[src/rtl/io_pkg.sv]
// io_pkg: shared widths, nibble type and FSM state encodings for the
// RLE word packer (optional stats port macro: PACKER_STATS_EN).
package io_pkg;

    localparam int WORD_W      = 32;
    localparam int NIBBLE_W    = 4;
    localparam int NIBBLES_DEF = 8;
    localparam int MAX_RUN_DEF = 7;

    typedef struct packed {
        logic       b;
        logic [2:0] run;
    } nibble_t;

    typedef enum logic [1:0] {
        O_IDLE  = 2'd0,
        O_WAIT  = 2'd1,
        O_GAP   = 2'd2,
        O_START = 2'd3
    } out_state_t;

    typedef enum logic {
        PACK  = 1'b0,
        FLUSH = 1'b1
    } in_state_t;

    // Slot 0 lands in [31:28]; later slots move toward the LSBs.
    function automatic logic [WORD_W-1:0] place_nibble(
        input nibble_t    n,
        input logic [2:0] slot
    );
        logic [WORD_W-1:0] w;
        w = {n, {(WORD_W-NIBBLE_W){1'b0}}} >> {slot, 2'b00};
        return w;
    endfunction

endpackage

[src/rtl/rle_run_encoder.sv]
// rle_run_encoder: turns accepted serial bits into {bit, run} nibbles,
// at most one nibble per accepted bit; flush emits the open run.
module rle_run_encoder
    import io_pkg::*;
#(
    parameter int MAX_RUN = MAX_RUN_DEF
) (
    input  logic    clk,
    input  logic    rst,
    input  logic    i_valid,
    input  logic    i_bit,
    input  logic    i_flush,
    output logic    o_nib_valid,
    output nibble_t o_nib
);

    localparam logic [2:0] LP_MAX = 3'(MAX_RUN);

    logic       r_cur_bit;
    logic [2:0] r_run_len;
    logic       w_has_run;
    logic       w_extend;

    assign w_has_run = (r_run_len != 3'd0);
    assign w_extend  = w_has_run
                    && (i_bit == r_cur_bit)
                    && (r_run_len < LP_MAX);

    assign o_nib_valid = (i_valid && w_has_run && !w_extend)
                      || (i_flush && w_has_run);
    assign o_nib       = {r_cur_bit, r_run_len};

    // Track the open run; a new bit either extends it or starts a new one.
    always_ff @(posedge clk) begin
        if (!rst) begin
            r_cur_bit <= 1'b0;
            r_run_len <= 3'd0;
        end else if (i_valid) begin
            if (w_extend) begin
                r_run_len <= r_run_len + 3'd1;
            end else begin
                r_cur_bit <= i_bit;
                r_run_len <= 3'd1;
            end
        end else if (i_flush) begin
            r_run_len <= 3'd0;
        end
    end

endmodule

[src/rtl/rle_word_packer.sv]
// rle_word_packer: packs RLE nibbles into 32-bit words and hands them to
// the IO loader; PACKER_STATS_EN adds word_count/bit_count outputs.
module rle_word_packer
    import io_pkg::*;
#(
    parameter int MAX_RUN = MAX_RUN_DEF,
    parameter int NIBBLES = NIBBLES_DEF
) (
    input  logic              clk,
    input  logic              rst,
    input  logic              in_valid,
    input  logic              in_bit,
    input  logic              in_last,
    output logic              in_ready,
    output logic [WORD_W-1:0] data_out,
    output logic              data_oe,
    output logic              interrupt,
    output logic              load_process,
    input  logic              done_cpu
`ifdef PACKER_STATS_EN
    ,
    output logic [15:0]       word_count,
    output logic [15:0]       bit_count
`endif
);

    localparam logic [3:0] LP_FULL = 4'(NIBBLES);

    in_state_t         r_istate;
    out_state_t        r_ostate;
    logic [WORD_W-1:0] r_pack;
    logic [3:0]        r_pack_cnt;
    logic              r_pack_final;
    logic              r_flushed;
    logic [WORD_W-1:0] r_ob_data;
    logic              r_ob_valid;
    logic              r_ob_final;
    logic              r_acked_final;
    logic              r_load;

    logic              w_fire;
    logic              w_flush;
    logic              w_nib_valid;
    nibble_t           w_nib;
    logic [WORD_W-1:0] w_pack_nx;
    logic [3:0]        w_cnt_nx;
    logic              w_fin_nx;
    logic              w_full_nx;
    logic              w_ob_free;
    logic              w_commit;

    assign in_ready = rst
                   && (r_istate == PACK)
                   && (r_pack_cnt < LP_FULL);
    assign w_fire   = in_valid && in_ready;
    assign w_flush  = (r_istate == FLUSH)
                   && !r_flushed
                   && (r_pack_cnt < LP_FULL);

    rle_run_encoder #(
        .MAX_RUN (MAX_RUN)
    ) u_enc (
        .clk         (clk),
        .rst         (rst),
        .i_valid     (w_fire),
        .i_bit       (in_bit),
        .i_flush     (w_flush),
        .o_nib_valid (w_nib_valid),
        .o_nib       (w_nib)
    );

    // Next pack contents; the flush pads with zero nibbles (decode to nothing).
    always_comb begin
        w_pack_nx = r_pack;
        w_cnt_nx  = r_pack_cnt;
        if (w_nib_valid) begin
            w_pack_nx = r_pack | place_nibble(w_nib, r_pack_cnt[2:0]);
            w_cnt_nx  = r_pack_cnt + 4'd1;
        end
        w_fin_nx = r_pack_final || w_flush;
        if (w_flush && (w_cnt_nx != 4'd0)) begin
            w_cnt_nx = LP_FULL;
        end
        w_full_nx = (w_cnt_nx == LP_FULL);
    end

    assign w_ob_free = (r_ostate == O_WAIT) && done_cpu;
    assign w_commit  = w_full_nx && (!r_ob_valid || w_ob_free);

    // Pack register: accumulate nibbles, empty when the word is committed.
    always_ff @(posedge clk) begin
        if (!rst) begin
            r_pack       <= '0;
            r_pack_cnt   <= 4'd0;
            r_pack_final <= 1'b0;
        end else if (w_commit) begin
            r_pack       <= '0;
            r_pack_cnt   <= 4'd0;
            r_pack_final <= 1'b0;
        end else begin
            r_pack       <= w_pack_nx;
            r_pack_cnt   <= w_cnt_nx;
            r_pack_final <= w_fin_nx;
        end
    end

    // Out buffer: loaded from a full pack, freed when the IO acks it.
    always_ff @(posedge clk) begin
        if (!rst) begin
            r_ob_data  <= '0;
            r_ob_valid <= 1'b0;
            r_ob_final <= 1'b0;
        end else if (w_commit) begin
            r_ob_data  <= w_pack_nx;
            r_ob_valid <= 1'b1;
            r_ob_final <= w_fin_nx;
        end else if (w_ob_free) begin
            r_ob_valid <= 1'b0;
        end
    end

    // Input side: accept bits until the last one, then flush once and
    // stay closed until the start indication has been issued.
    always_ff @(posedge clk) begin
        if (!rst) begin
            r_istate  <= PACK;
            r_flushed <= 1'b0;
        end else begin
            unique case (r_istate)
                PACK: begin
                    if (w_fire && in_last) begin
                        r_istate <= FLUSH;
                    end
                end
                FLUSH: begin
                    if (w_flush) begin
                        r_flushed <= 1'b1;
                    end
                    if (r_ostate == O_START) begin
                        r_istate  <= PACK;
                        r_flushed <= 1'b0;
                    end
                end
            endcase
        end
    end

    // Out handshake FSM: present, wait for done_cpu, gap, then next or start.
    always_ff @(posedge clk) begin
        if (!rst) begin
            r_ostate      <= O_IDLE;
            r_acked_final <= 1'b0;
            r_load        <= 1'b0;
        end else begin
            unique case (r_ostate)
                O_IDLE: begin
                    if (r_ob_valid) begin
                        r_ostate <= O_WAIT;
                        r_load   <= 1'b1;
                    end
                end
                O_WAIT: begin
                    if (done_cpu) begin
                        r_ostate      <= O_GAP;
                        r_acked_final <= r_ob_final;
                    end
                end
                O_GAP: begin
                    if (r_acked_final) begin
                        r_ostate <= O_START;
                        r_load   <= 1'b0;
                    end else if (r_ob_valid) begin
                        r_ostate <= O_WAIT;
                    end else begin
                        r_ostate <= O_IDLE;
                    end
                end
                O_START: begin
                    r_ostate      <= O_IDLE;
                    r_acked_final <= 1'b0;
                end
            endcase
        end
    end

    assign interrupt    = (r_ostate == O_WAIT) || (r_ostate == O_START);
    assign data_oe      = (r_ostate == O_WAIT);
    assign data_out     = (r_ostate == O_WAIT) ? r_ob_data : '0;
    assign load_process = r_load;

`ifdef PACKER_STATS_EN
    logic [15:0] r_word_cnt;
    logic [15:0] r_bit_cnt;

    // Saturating counters of acked words and accepted bits per load.
    always_ff @(posedge clk) begin
        if (!rst || (r_ostate == O_START)) begin
            r_word_cnt <= 16'd0;
            r_bit_cnt  <= 16'd0;
        end else begin
            if (w_ob_free && (r_word_cnt != 16'hFFFF)) begin
                r_word_cnt <= r_word_cnt + 16'd1;
            end
            if (w_fire && (r_bit_cnt != 16'hFFFF)) begin
                r_bit_cnt <= r_bit_cnt + 16'd1;
            end
        end
    end

    assign word_count = r_word_cnt;
    assign bit_count  = r_bit_cnt;
`endif

endmodule

[config.mk]
export PLATFORM = ihp-sg13g2
export DESIGN_NAME = rle_word_packer
export DESIGN_NICKNAME = d
export VERILOG_FILES = /design/src/rtl/io_pkg.sv /design/src/rtl/rle_run_encoder.sv /design/src/rtl/rle_word_packer.sv
export SDC_FILE = /design/constraint.sdc
export NUM_CORES = 1
export LEC_CHECK = 0
export BUFFER_PORTS_ARGS = -buffer_cell sg13g2_buf_2
export CORE_MARGIN = 17
export CORE_UTILIZATION = 45
export DETAILED_ROUTE_END_ITERATION = 12
export HOLD_SLACK_MARGIN = 0.06
export PLACE_DENSITY = 0.77
export SLEW_MARGIN = 15
export SYNTH_ARGS = -nofsm -noshare
export SYNTH_HDL_FRONTEND = slang
export SYNTH_SLANG_ARGS = --single-unit
[constraint.sdc]
create_clock -name clk -period 1.7 [get_ports clk]
set_clock_uncertainty 0.2 [all_clocks]
set_input_delay 0.085 -clock clk [delete_from_list [all_inputs] [get_ports clk]]
set_output_delay 0.085 -clock clk [all_outputs]
set_load 0.05 [all_outputs]
Yosys cells after proc, flatten, opt, wreduce, memory -nomap -nowiden --
Cells that the tools add are included.
Word-level totals: bits in registers 81, input port bits 6, output and inout port bits 36
Operators by class: add/sub/neg operators 2, $lt $le $gt $ge 2, equality and inequality tests 8, shift-type cells 1, mux-type cells 24, bitwise gates (word level) 4, reductions and logical operators 35
Operator list (count):
- 32-bit 2-to-1 mux | 2
- 32-bit bitwise OR | 1
- 32-bit by 5-bit right shift with 32-bit output | 1
- 1-bit logical AND | 14
- 1-bit 2-to-1 mux | 10
- 2-bit nonzero test | 5
- 3-bit 2-to-1 mux | 3
- 4-bit 2-to-1 mux | 2
- 2-bit case mux with 4 select lines | 1
- 2-bit AND reduction | 4
- 2-bit 2-to-1 mux | 3
- 1-bit case mux with 2 select lines | 3
- 4-bit by 1-bit adder with 4-bit output, second input constant | 1
- 2-bit equality test, second input constant | 2
- 4-bit equality test, second input constant | 1
- 1-bit logical OR | 4
- 4-bit less-than comparator, second input constant | 1
- 2-bit inequality test, second input constant | 2
- 4-bit nonzero test | 1
- 3-bit by 1-bit adder with 3-bit output, second input constant | 1
- 1-bit zero test | 3
- 3-bit less-than comparator, second input constant | 1
- 1-bit NOT | 3
- 3-bit AND reduction | 1
- 6 further kinds | 6

Logic depth before layout (Yosys ltp) --
Gate-level depths: netlist (run 1).
word-level depth 14, gate-level depth with buffers 9

Modules after synthesis --
A second synthesis (run 1) with hierarchy kept.
Second synthesis, totals: cell total of the unflattened synthesis 404, area, all modules 6907.3 um^2
By module, submodules not included:
- rle_word_packer | times used 1, cells each 370, area each 6439.3 um^2
- rle_run_encoder | times used 1, cells each 34, area each 468.1 um^2

Worst setup path after synthesis (run 1) --
No wires, ideal clock.
path kind reg2reg, from register r_ostate[0], to register r_ob_data[10], arrival 1.418 ns, data required time 1.361 ns, setup slack -0.057 ns, stages on the path, launching flop included 8, path buffers 2, clock period less this slack 1.757 ns, cell sequence dfrbpq_1 nand3b_1 and2_1 buf_4 nor4_2 buf_8 nor2_2 a221oi_1
On the way: longest elaborated chain between the ends 4
Ends and longest elaborated chain:
- from (decl) | RTL line rle_word_packer.sv:30 | out_state_t r_ostate;
- from (signal assigned) | RTL line rle_word_packer.sv:151 | r_ostate <= O_IDLE;
- from (signal assigned) | RTL line rle_word_packer.sv:158 | r_ostate <= O_WAIT;
- from (signal assigned) | RTL line rle_word_packer.sv:164 | r_ostate <= O_GAP;
- 2-bit by 1-bit equality test with 1-bit output | RTL line rle_word_packer.sv:87 | assign w_ob_free = (r_ostate == O_WAIT) && done_cpu;
- 1-bit logical AND | RTL line rle_word_packer.sv:87
- 1-bit logical OR | RTL line rle_word_packer.sv:88 | assign w_commit = w_full_nx && (!r_ob_valid || w_ob_free);
- 1-bit logical AND | RTL line rle_word_packer.sv:88
- to (signal assigned) | RTL line rle_word_packer.sv:114 | r_ob_data <= w_pack_nx;
- to (decl) | RTL line rle_word_packer.sv:35 | logic [WORD_W-1:0] r_ob_data;
Every way passes these cells. A chain may end at the register's enable or synchronous reset.

Worst setup path in the final report (run 1) --
from register r_pack_cnt[1], to register r_pack[13]
On the way: longest elaborated chain between the ends 13, elaborated cells between the ends (all ways) 19, classes of those cells add/sub (1); order compare (1); eq/ne (1); shift (1); mux (3); bitwise (1); reduce/logical (11)
Ends and longest elaborated chain:
- from (decl) | RTL line rle_word_packer.sv:32 | logic [3:0] r_pack_cnt;
- from (signal assigned) | RTL line rle_word_packer.sv:102 | r_pack_cnt <= w_cnt_nx;
- 4-bit less-than comparator | RTL line rle_word_packer.sv:54, rle_word_packer.sv:58
- 1-bit logical AND | RTL line rle_word_packer.sv:54 | && (r_pack_cnt < LP_FULL);
- 1-bit logical AND | RTL line rle_word_packer.sv:55 | assign w_fire = in_valid && in_ready;
- 1-bit logical AND (2 in a row) | RTL line rle_run_encoder.sv:29 | assign o_nib_valid = (i_valid && w_has_run && !w_extend)
- 1-bit logical OR | RTL line rle_run_encoder.sv:30 | || (i_flush && w_has_run);
- 4-bit 2-to-1 mux | RTL line rle_word_packer.sv:76 | if (w_nib_valid) begin
- 4-bit nonzero test | RTL line rle_word_packer.sv:81 | if (w_flush && (w_cnt_nx != 4'd0)) begin
- 1-bit logical AND | RTL line rle_word_packer.sv:81
- 4-bit 2-to-1 mux | RTL line rle_word_packer.sv:81
- 4-bit equality test | RTL line rle_word_packer.sv:84 | w_full_nx = (w_cnt_nx == LP_FULL);
- 1-bit logical AND | RTL line rle_word_packer.sv:88
- 2-bit OR reduction (no source line)
- to (signal assigned) | RTL line rle_word_packer.sv:101 | r_pack <= w_pack_nx;
- to (decl) | RTL line rle_word_packer.sv:31 | logic [WORD_W-1:0] r_pack;
Several ways; a longest one is shown, not always the timed one.

==> results of run 1 <==
==> worst max-delay path, cell delays in order (launching register included) <==
cell      delay [ns]
dfrbpq_2        0.21
buf_1           0.10
or3_1           0.18
nor3_2          0.10
or3_1           0.16
nand3_1         0.12
buf_2           0.16
buf_2           0.15
nor2_1          0.09
==> cell usage after synthesis, types with 3 or more instances <==
library cell | number | area (um^2)
dfrbpq_1 | 81 | 3970
nor2_1 | 64 | 464
and2_1 | 45 | 408
a21oi_1 | 39 | 354
a221oi_1 | 34 | 494
buf_1 | 17 | 123
o21ai_1 | 15 | 136
nand3_1 | 14 | 127
nor3_1 | 14 | 127
nor2_2 | 11 | 120
buf_2 | 9 | 81.6
inv_1 | 7 | 38.1
nor2b_1 | 7 | 63.5
nand2_1 | 6 | 43.5
buf_8 | 5 | 118
nand3b_1 | 3 | 38.1
or3_1 | 3 | 38.1
xnor2_1 | 3 | 43.5
==> state kept, by name, indices dropped and copies added, names as in the netlist <==
name             cells
r_pack_final         1
r_ostate             2
r_pack              32
r_acked_final        1
r_ob_final           1
load_process         1
r_ob_data           32
u_enc.r_cur_bit      1
u_enc.r_run_len      3
r_pack_cnt           4
r_ob_valid           1
r_flushed            1
r_istate             1
==> power breakdown <==
group          switching (uW)  internal, uW
registers                11.1          2610
clock network             521           736
logic                     115          57.2
total                     647          3410
==> kinds of logic (layout without fill, tap and decap cells) <==
kind of cell	Yosys count	after routing	synth area share
AOI/OAI and AO/OA	93	93	0.149
xor gates and xnor gates	4	4	0.00829
and+or+nand+nor	177	177	0.222
DFF	81	81	0.566
other	1	81	0.00104
buffers and inverters	39	143	0.0536
==> worst max path at each step <==
stage | from | endpoint | slack [ns]
2_1_floorplan | r_ostate[0] | r_ob_data[10] | 0.05
3_3_place_gp | u_enc.r_cur_bit | r_ob_data[24] | 0.04
3_5_place_dp | u_enc.r_cur_bit | r_ob_data[24] | -0.02
4_1_cts | r_ostate[0] | data_out[2] | 0.0008
5_1_grt | r_pack_cnt[0] | r_ob_data[22] | -0.02
6_report | r_pack_cnt[1] | r_pack[13] | 0.09
==> stage by stage <==
stage          TNS (ns)   util  setup slack (ns)  cell area (um^2)
2_1_floorplan         0      -            0.0486              7590
3_3_place_gp          0  0.535            0.0408              8050
3_5_place_dp    -0.0212  0.535           -0.0159              8050
4_1_cts               0  0.575          0.000836              8650
5_1_grt         -0.0163  0.582           -0.0156              8760
6_report              0  0.582            0.0910              8760
==> layer usage <==
metal,global-route usage,share of wire,vias to the layer above
Metal3,0.107,0.42,130
Metal5,0,0.0012,-
Metal2,0.196,0.54,1497
Metal1,-,-,1711
Metal4,0.00107,0.045,7
==> area by class of cell <==
| type | count | area (um^2) |
|---|---|---|
| Timing Repair Buffer | 104 | 1020 |
| Multi-Input combinational cell | 274 | 2670 |
| Sequential cell | 81 | 3970 |
| Inverter | 7 | 38.1 |
| Tie cell | 81 | 588 |
| Clock buffer | 17 | 392 |
| Clock inverter | 15 | 81.6 |
| Fill cell | 789 | 6280 |
==> repair_timing <==
item | in CTS | in global routing
endpoints found under the hold margin | 36 | 0
hold buffers | 7 | 0
setup buffers | 1 | 4
gates cloned | 0 | 0
endpoints found under the setup margin | 26 | 77
pin swaps | 1 | 6
resized for setup | 3 | 11
==> impl_metrics.yaml, run 1 <==
place:
  gp_congestion: 0.480
  io_buffers: 41
  dp_cells: 535
  dp.final_hpwl_um: 9720
timing:
  finalHoldWorstSlack_ns: 0.0953
  fmax_mhz: 622
  relSlewSlack: 0.893
  drv_slew: 0
  hold_violations: 0
  rsz0062_at_grt: "yes"
  fin_crit_ns: 1.61
  fanout_violations: 1
  tightest_slew_ns: 0.269
  setup_viol: 0
  post-route-period-util: 0.946
die:
  initial_core_util: 0.466
  die_h_um: 159
  core_mm2: 0.0150
  io_pins: 42
  num_tap_cells: 0
  dieArea_mm2: 0.0252
  floorplan.rows: 32
  fp.dieW_um: 159
synthesis:
  synth.distinct_cells: 31
  postSynthCellCount: 395
  syn_area_per_cell_um2: 17.7
  synth_top_flop_cell: "dfrbpq_1"
  ys_warn_count: 1
  yosysSeqAreaShare: 0.566
  ys_ff_latch: 81
  netlist_area_mm2: 0.00701
global_routing:
  grt_pass1_vias: 3370
  grt-ovfl-total: 0
  grt_pass1_wl_um: 21500
  grt_max_degree: 17
  grt_antenna_before_repair: 0
  track_usage: 0.0732
routing:
  wl_per_cell_um: 22.9
  vias: 3345
  drc: 0
  postRouteAntennaNets: 0
  wl_metal3_um: 5500
  drt_wl_total_um: 13300
  wl_metal2_um: 7130
  via_per_inst: 5.78
  firstDrtPassIters: 5
  metal4_length_um: 600
  drt-initial-drc-count: 307
cells_and_area:
  final_cells: 579
  area_growth_pct: 25.0
  final_common_cell: "tiehi"
  antenna_cells: 0
  nets: 572
  final_cell_mix: "tiehi (81), dfrbpq_1 (79), nor2_1 (64)"
  drive_above_1_share: 0.176
flow_run:
  max_cap_viol_count: 0
worst_hold_path:
  holdPathStages: 2
  min_from: "r_pack[7]"
  holdPathEnd: "r_pack[7]"
  min_path_type: "reg -> reg"
clock_network:
  clock_latency_ns: 0.33
  root_buffer: "buf_4"
  cts_tree: "done"
  clockBufferDepth: 2
  cts_made_buffers: 17
  clock_sinks: 81
  clk_pin_slew_ns: 0.03
  htree_num_levels: 4
setup_path:
  crit_path_end_kind: "flip-flop"
  worstSetupStartpointType: "flip-flop"
  crit_type: "reg -> reg"
  crit_arrival_ns: 1.61
  r2r_slack_ns: 0.09
  cp_max_fo: 8
  reg2reg_from: "r_pack_cnt[1]"
  cp.required_ns: 1.70
  r2r-end: "r_pack[13]"
  reg2regPathDepth: 8
run_status:
  violations: "fanout limit"
  outcome: "finished, violations left"
pwr:
  p_per_area_mw_per_mm2: 463
  p_leak_uw: 0.441
  finalPower_uw: 4050
  ir_worst_vdd_mv: 5.38
No activity file was read; power rests on OpenSTA's default activity.
==> run 2: changes to the inputs <==
--- a/config.mk
+++ b/config.mk
@@ -9,7 +9,7 @@
 export CORE_MARGIN = 17
 export CORE_UTILIZATION = 45
 export DETAILED_ROUTE_END_ITERATION = 12
-export HOLD_SLACK_MARGIN = 0.06
+export GPL_TIMING_DRIVEN = 0
 export PLACE_DENSITY = 0.77
 export SLEW_MARGIN = 15
 export SYNTH_ARGS = -nofsm -noshare
==> impl_metrics.yaml, run 2 (synthesis gave the netlist of run 1 again) <==
run_status:
  outcome: "finished, violations left"
  violations: "fanout limit"
clock_network:
  clockBufferDepth: 2
  cts_tree: "done"
  root_buffer: "buf_4"
  cts_made_buffers: 17
  htree_num_levels: 4
  clk_pin_slew_ns: 0.04
  clock_latency_ns: 0.33
  clock_sinks: 81
cells_and_area:
  antenna_cells: 0
  final_cells: 618
  fin_util: 0.628
  multiInputGateArea_mm2: 0.00271
  area_growth_pct: 34.9
  regArea_mm2: 0.00398
  nets: 611
  biggestRegsByFlops: "r_ob_data x32, r_pack x32, r_pack_cnt x4"
  final_area_mm2: 0.00945
  final_cell_mix: "tiehi (81), dfrbpq_1 (75), nor2_1 (63)"
  n_fill_cell: 726
  final_common_cell: "tiehi"
  drive_above_1_share: 0.209
timing:
  drv_slew: 0
  fin_crit_ns: 1.66
  fanout_violations: 1
  setup_tns_ns: 0
  finalHoldWorstSlack_ns: 0.0850
  fmax_mhz: 604
  setup_viol: 0
  relSlewSlack: 0.891
  post-route-period-util: 0.974
  tightest_slew_ns: 0.274
  hold_violations: 0
routing:
  wl_metal2_um: 8100
  drc: 0
  via_per_inst: 5.80
  postRouteAntennaNets: 0
  vias: 3583
  wl_per_cell_um: 24.4
  metal4_length_um: 847
  wl_metal3_um: 6130
  drt-initial-drc-count: 329
  drt_wl_total_um: 15100
  firstDrtPassIters: 4
setup_path:
  cp_top_family: "buffers and inverters"
  crit_type: "reg -> reg"
  crit_slowest_cell: "dfrbpq_1"
  slowest_delay_ns: 0.23
  path_cells: "nor2_2 -> nand2_1 -> buf_1 -> buf_2 -> o21ai_1 -> buf_2 -> a21oi_1 -> a221oi_1"
  reg2regPathDepth: 8
  crit_path_end_kind: "flip-flop"
  cp_max_fo: 8
  cp.required_ns: 1.69
  reg2reg_from: "r_pack_cnt[3]"
  worstSetupStartpoint: "r_pack_cnt[3]"
  timing.critical_path.buf_inv: 3
  cp_common_cell: "buf_2"
  crit_arrival_ns: 1.65
  worstSetupStartpointType: "flip-flop"
  path_depth: 8
die:
  fp.dieW_um: 159
  dieArea_mm2: 0.0252
  floorplan.rows: 32
  core_mm2: 0.0150
  io_pins: 42
  initial_core_util: 0.466
  num_tap_cells: 0
  die_h_um: 159
place:
  placed_cell_area_mm2: 0.00814
  dp.final_hpwl_um: 10700
  dp_cells: 541
  gp_congestion: 0.480
  io_buffers: 41
global_routing:
  grt_pass1_wl_um: 23400
  grt_pass1_vias: 3512
  grt_antenna_before_repair: 0
  grt-ovfl-total: 0
  grt_max_degree: 17
  track_usage: 0.0811
pwr:
  ir_worst_vdd_mv: 7.76
  p_per_area_mw_per_mm2: 436
  p_leak_uw: 0.419
worst_hold_path:
  min_path_type: "reg -> reg"
  min_from: "r_pack[28]"
  holdPathStages: 2
flow_run:
  max_cap_viol_count: 0
-- run 2: worst min-delay path: stages, from the launching register on --
cell and delay [ns]:
dfrbpq_1 0.18, a21oi_2 0.05, nor2_1 0.03
-- run 2: power breakdown --
group	switching (uW)	total (uW)	internal (uW)
clock network	534	1270	736
logic	132	220	87.1
registers	12.1	2630	2610
-- run 2: layout make-up --
type                    instances  share of cell area
clock buffers                  17              0.0415
plain buffers                  29              0.0409
repair buffers                114               0.136
flip-flops and latches         81               0.421
clock inverters                15             0.00864
tie cells                      81              0.0622
multi-input cells             274               0.286
inverters                       7             0.00403
-- run 2: per-stage QoR --
step           worst slack (ns)  power, uW
6_report                 0.0443       4120
5_1_grt                 -0.0633       4240
4_1_cts               0.0000846       4110
3_5_place_dp             -0.687       2820
3_3_place_gp            -0.0743       2800
2_1_floorplan            0.0486       2770
-- run 2: final timing paths --
| path | end | slack [ns] |
|---|---|---|
| worst max-delay path | r_ob_data[30] | 0.04 |
| worst min-delay path | r_pack[28] | 0.09 |
| worst max register to register | r_ob_data[30] | 0.04 |
| worst min register to register | r_pack[28] | 0.09 |
-- run 2: routing by layer --
layer,track usage,vias up,part of all wire
Metal1,-,1808,-
Metal2,0.213,1627,0.54
Metal3,0.118,148,0.41
Metal4,0.00553,0,0.056
Metal5,0,-,0
-- run 2: repair_timing --
item,CTS,global route
setup endpoints to repair,103,83
hold buffers,7,0
pin swaps,13,13
resized for setup,40,40
gates cloned,0,0
endpoints found under the hold margin,23,0
setup buffers,19,23
==> run 3: changes to the inputs <==
--- a/config.mk
+++ b/config.mk
@@ -5,12 +5,15 @@
 export SDC_FILE = /design/constraint.sdc
 export NUM_CORES = 1
 export LEC_CHECK = 0
+export ABC_AREA = 1
 export BUFFER_PORTS_ARGS = -buffer_cell sg13g2_buf_2
 export CORE_MARGIN = 17
 export CORE_UTILIZATION = 45
 export DETAILED_ROUTE_END_ITERATION = 12
 export GPL_TIMING_DRIVEN = 0
+export MAX_ROUTING_LAYER = Metal4
 export PLACE_DENSITY = 0.77
+export SKIP_CTS_REPAIR_TIMING = 1
 export SLEW_MARGIN = 15
 export SYNTH_ARGS = -nofsm -noshare
 export SYNTH_HDL_FRONTEND = slang
==> impl_metrics.yaml, run 3 <==
run_status:
  outcome: "finished, violations left"
  violations: "fanout limit, setup timing"
setup_path:
  crit_slowest_cell: "dfrbpq_2"
  cp_common_cell: "nand2_2"
  reg2regPathDepth: 18
  r2r-end: "r_pack[3]"
  slowest_delay_ns: 0.20
  reg2reg_from: "r_istate"
  path_depth: 18
  cp_max_fo: 8
  worstSetupStartpointType: "flip-flop"
  crit_path_end_kind: "flip-flop"
  crit_type: "reg -> reg"
  cp_top_family: "simple AND/OR/NAND/NOR gates"
  r2r_slack_ns: -0.40
  timing.critical_path.buf_inv: 7
  path_cells: "buf_1 -> nand2_1 -> nor2_2 -> inv_2 -> nand2_2 -> nand4_1 -> buf_1 -> a21oi_2 -> nand2_2 -> nand2_2 -> nand2_2 -> nand2_2 -> nand2_2 -> buf_8 -> buf_16 -> buf_8 -> buf_16 -> nor2_1"
  cp.required_ns: 1.71
  crit_arrival_ns: 2.12
routing:
  drc: 0
  firstDrtPassIters: 5
  vias: 4004
  drt-initial-drc-count: 278
  postRouteAntennaNets: 0
  via_per_inst: 5.47
  drt_wl_total_um: 16300
  wl_per_cell_um: 22.2
clock_network:
  cts_tree: "done"
  clk_pin_slew_ns: 0.04
  htree_num_levels: 4
  clock_sinks: 81
  cts_made_buffers: 17
  clock_latency_ns: 0.33
  clockBufferDepth: 2
  root_buffer: "buf_4"
worst_hold_path:
  holdPathStages: 6
  min_from: "in_valid"
  min_path_type: "in -> reg"
  holdPathEnd: "u_enc.r_run_len[0]"
synthesis:
  synth_compound_area_frac: 0.0607
  ys_top_cells_by_area: "dfrbpq_1 (53%), nand2_1 (8.3%), nor2_1 (7.6%)"
  ys_warn_count: 1
  synthSimpleGateAreaFrac: 0.320
  yosys-top-cells-count: "nand2_1 (85), dfrbpq_1 (81), nor2_1 (78), inv_1 (52)"
  ys_ff_latch: 81
  synthMuxAreaShare: 0
  syn_area_per_cell_um2: 14.7
  synth_area_leader_cell: "dfrbpq_1"
  synth.distinct_cells: 27
  yosysSeqAreaShare: 0.534
  synth.most_common_cell: "nand2_1"
  synth-xor-area-share: 0.00390
  netlist_area_mm2: 0.00744
  synth_top_flop_cell: "dfrbpq_1"
  yosys.area.top_type_share: 0.534
  synth_comb_area_leader: "simple AND/OR/NAND/NOR gates"
  postSynthCellCount: 505
global_routing:
  grt-ovfl-total: 0
  grt_max_degree: 17
  grt_pass1_vias: 3699
  grt_antenna_before_repair: 0
  track_usage: 0.105
  grt_pass1_wl_um: 23000
timing:
  post-route-period-util: 1.24
  finalHoldWorstSlack_ns: 0.0351
  fmax_mhz: 475
  rsz0062_at_grt: "yes"
  hold_violations: 0
  setup_tns_ns: -24.80
  setup_viol: 71
  relSlewSlack: 0.902
  drv_slew: 0
  fin_crit_ns: 2.10
  tightest_slew_ns: 0.246
  worst_slack_ns: -0.404
  fanout_violations: 1
die:
  num_tap_cells: 0
  die_h_um: 163
  initial_core_util: 0.465
  io_pins: 42
  core_mm2: 0.0160
  dieArea_mm2: 0.0264
  floorplan.rows: 33
  fp.dieW_um: 163
cells_and_area:
  area_growth_pct: 41.1
  n_fill_cell: 782
  final_common_cell: "tiehi"
  drive_above_1_share: 0.231
  antenna_cells: 0
  biggestRegsByFlops: "r_ob_data x32, r_pack x32, r_pack_cnt x4"
  final_cell_mix: "tiehi (81), dfrbpq_1 (79), buf_1 (66)"
  fin_util: 0.656
  nets: 725
place:
  dp.final_hpwl_um: 10800
  gp_congestion: 0.591
  place_ws_ns: -1.06
  io_buffers: 41
pwr:
  p_per_area_mw_per_mm2: 407
  ir_worst_vdd_mv: 19.2
  p_leak_uw: 0.418
flow_run:
  max_cap_viol_count: 0
run 3: changes by cell type after synthesis, sizes merged, moves of 11 or more:
| cell | before | now |
|---|---|---|
| nor3 | 14 | 3 |
| nand2 | 7 | 87 |
| nor2b | 7 | 35 |
| a221oi | 34 | 2 |
| o21ai | 15 | 3 |
| and2 | 46 | 2 |
| nor4 | 3 | 32 |
| nand3 | 14 | 41 |
| inv | 7 | 54 |
run 3: metrics by stage:
stage	instances	power, uW	cell area [um^2]
CTS	693	4140	9170
global route	732	4390	10500
floorplan	585	2820	8070
finish	732	4270	10500
detailed placement	661	2890	8690
global placement	626	2870	8440
run 3: layer usage:
layer / GRT usage / vias up / wire length, um
Metal1: - / 2050 / -
Metal2: 0.195 / 1792 / 9240
Metal3: 0.113 / 162 / 6210
Metal4: 0.00259 / 0 / 813
Metal5: - / - / 0
run 3: cells by family after synthesis:
kind of cell | count (synthesis)
other | 1
buffers and inverters | 87
AND/OR/NAND/NOR | 286
flip-flops | 81
AO/OA/AOI/OAI | 48
XOR/XNOR | 2
run 3: how the worst max path moves through the flow:
stage,start,to,slack [ns]
floorplan,r_pack_cnt[3],r_ob_data[23],-0.25
global placement,r_pack_cnt[3],r_ob_data[20],-0.42
detailed placement,u_enc.r_run_len[2],r_pack[22],-1.06
CTS,u_enc.r_run_len[2],r_pack_cnt[1],-1.09
global route,r_istate,r_ob_data[9],-0.47
finish,r_istate,r_pack[3],-0.40
run 3: power breakdown:
group | total (uW) | internal [uW] | switching [uW]
clock | 1270 | 736 | 529
combinational | 370 | 176 | 193
sequential | 2630 | 2620 | 9.36
total | 4270 | 3530 | 732
run 3: worst min-delay path, delay by kind of cell:
kind / cells / cell delay, ns
AO/OA/AOI/OAI: 2 / 0.12
buffers and inverters: 3 / 0.25
AND/OR/NAND/NOR: 1 / 0.08
run 3: area by class of cell:
cell class | instances | area (um^2) | share of cell area
Tie cell | 81 | 588 | 0.0560
Timing Repair Buffer | 116 | 1550 | 0.147
Inverter | 54 | 312 | 0.0297
Clock buffer | 17 | 392 | 0.0374
Sequential cell | 81 | 3970 | 0.379
Buffer | 32 | 494 | 0.0470
Clock inverter | 15 | 81.6 | 0.00778
Multi-Input combinational cell | 336 | 3110 | 0.296
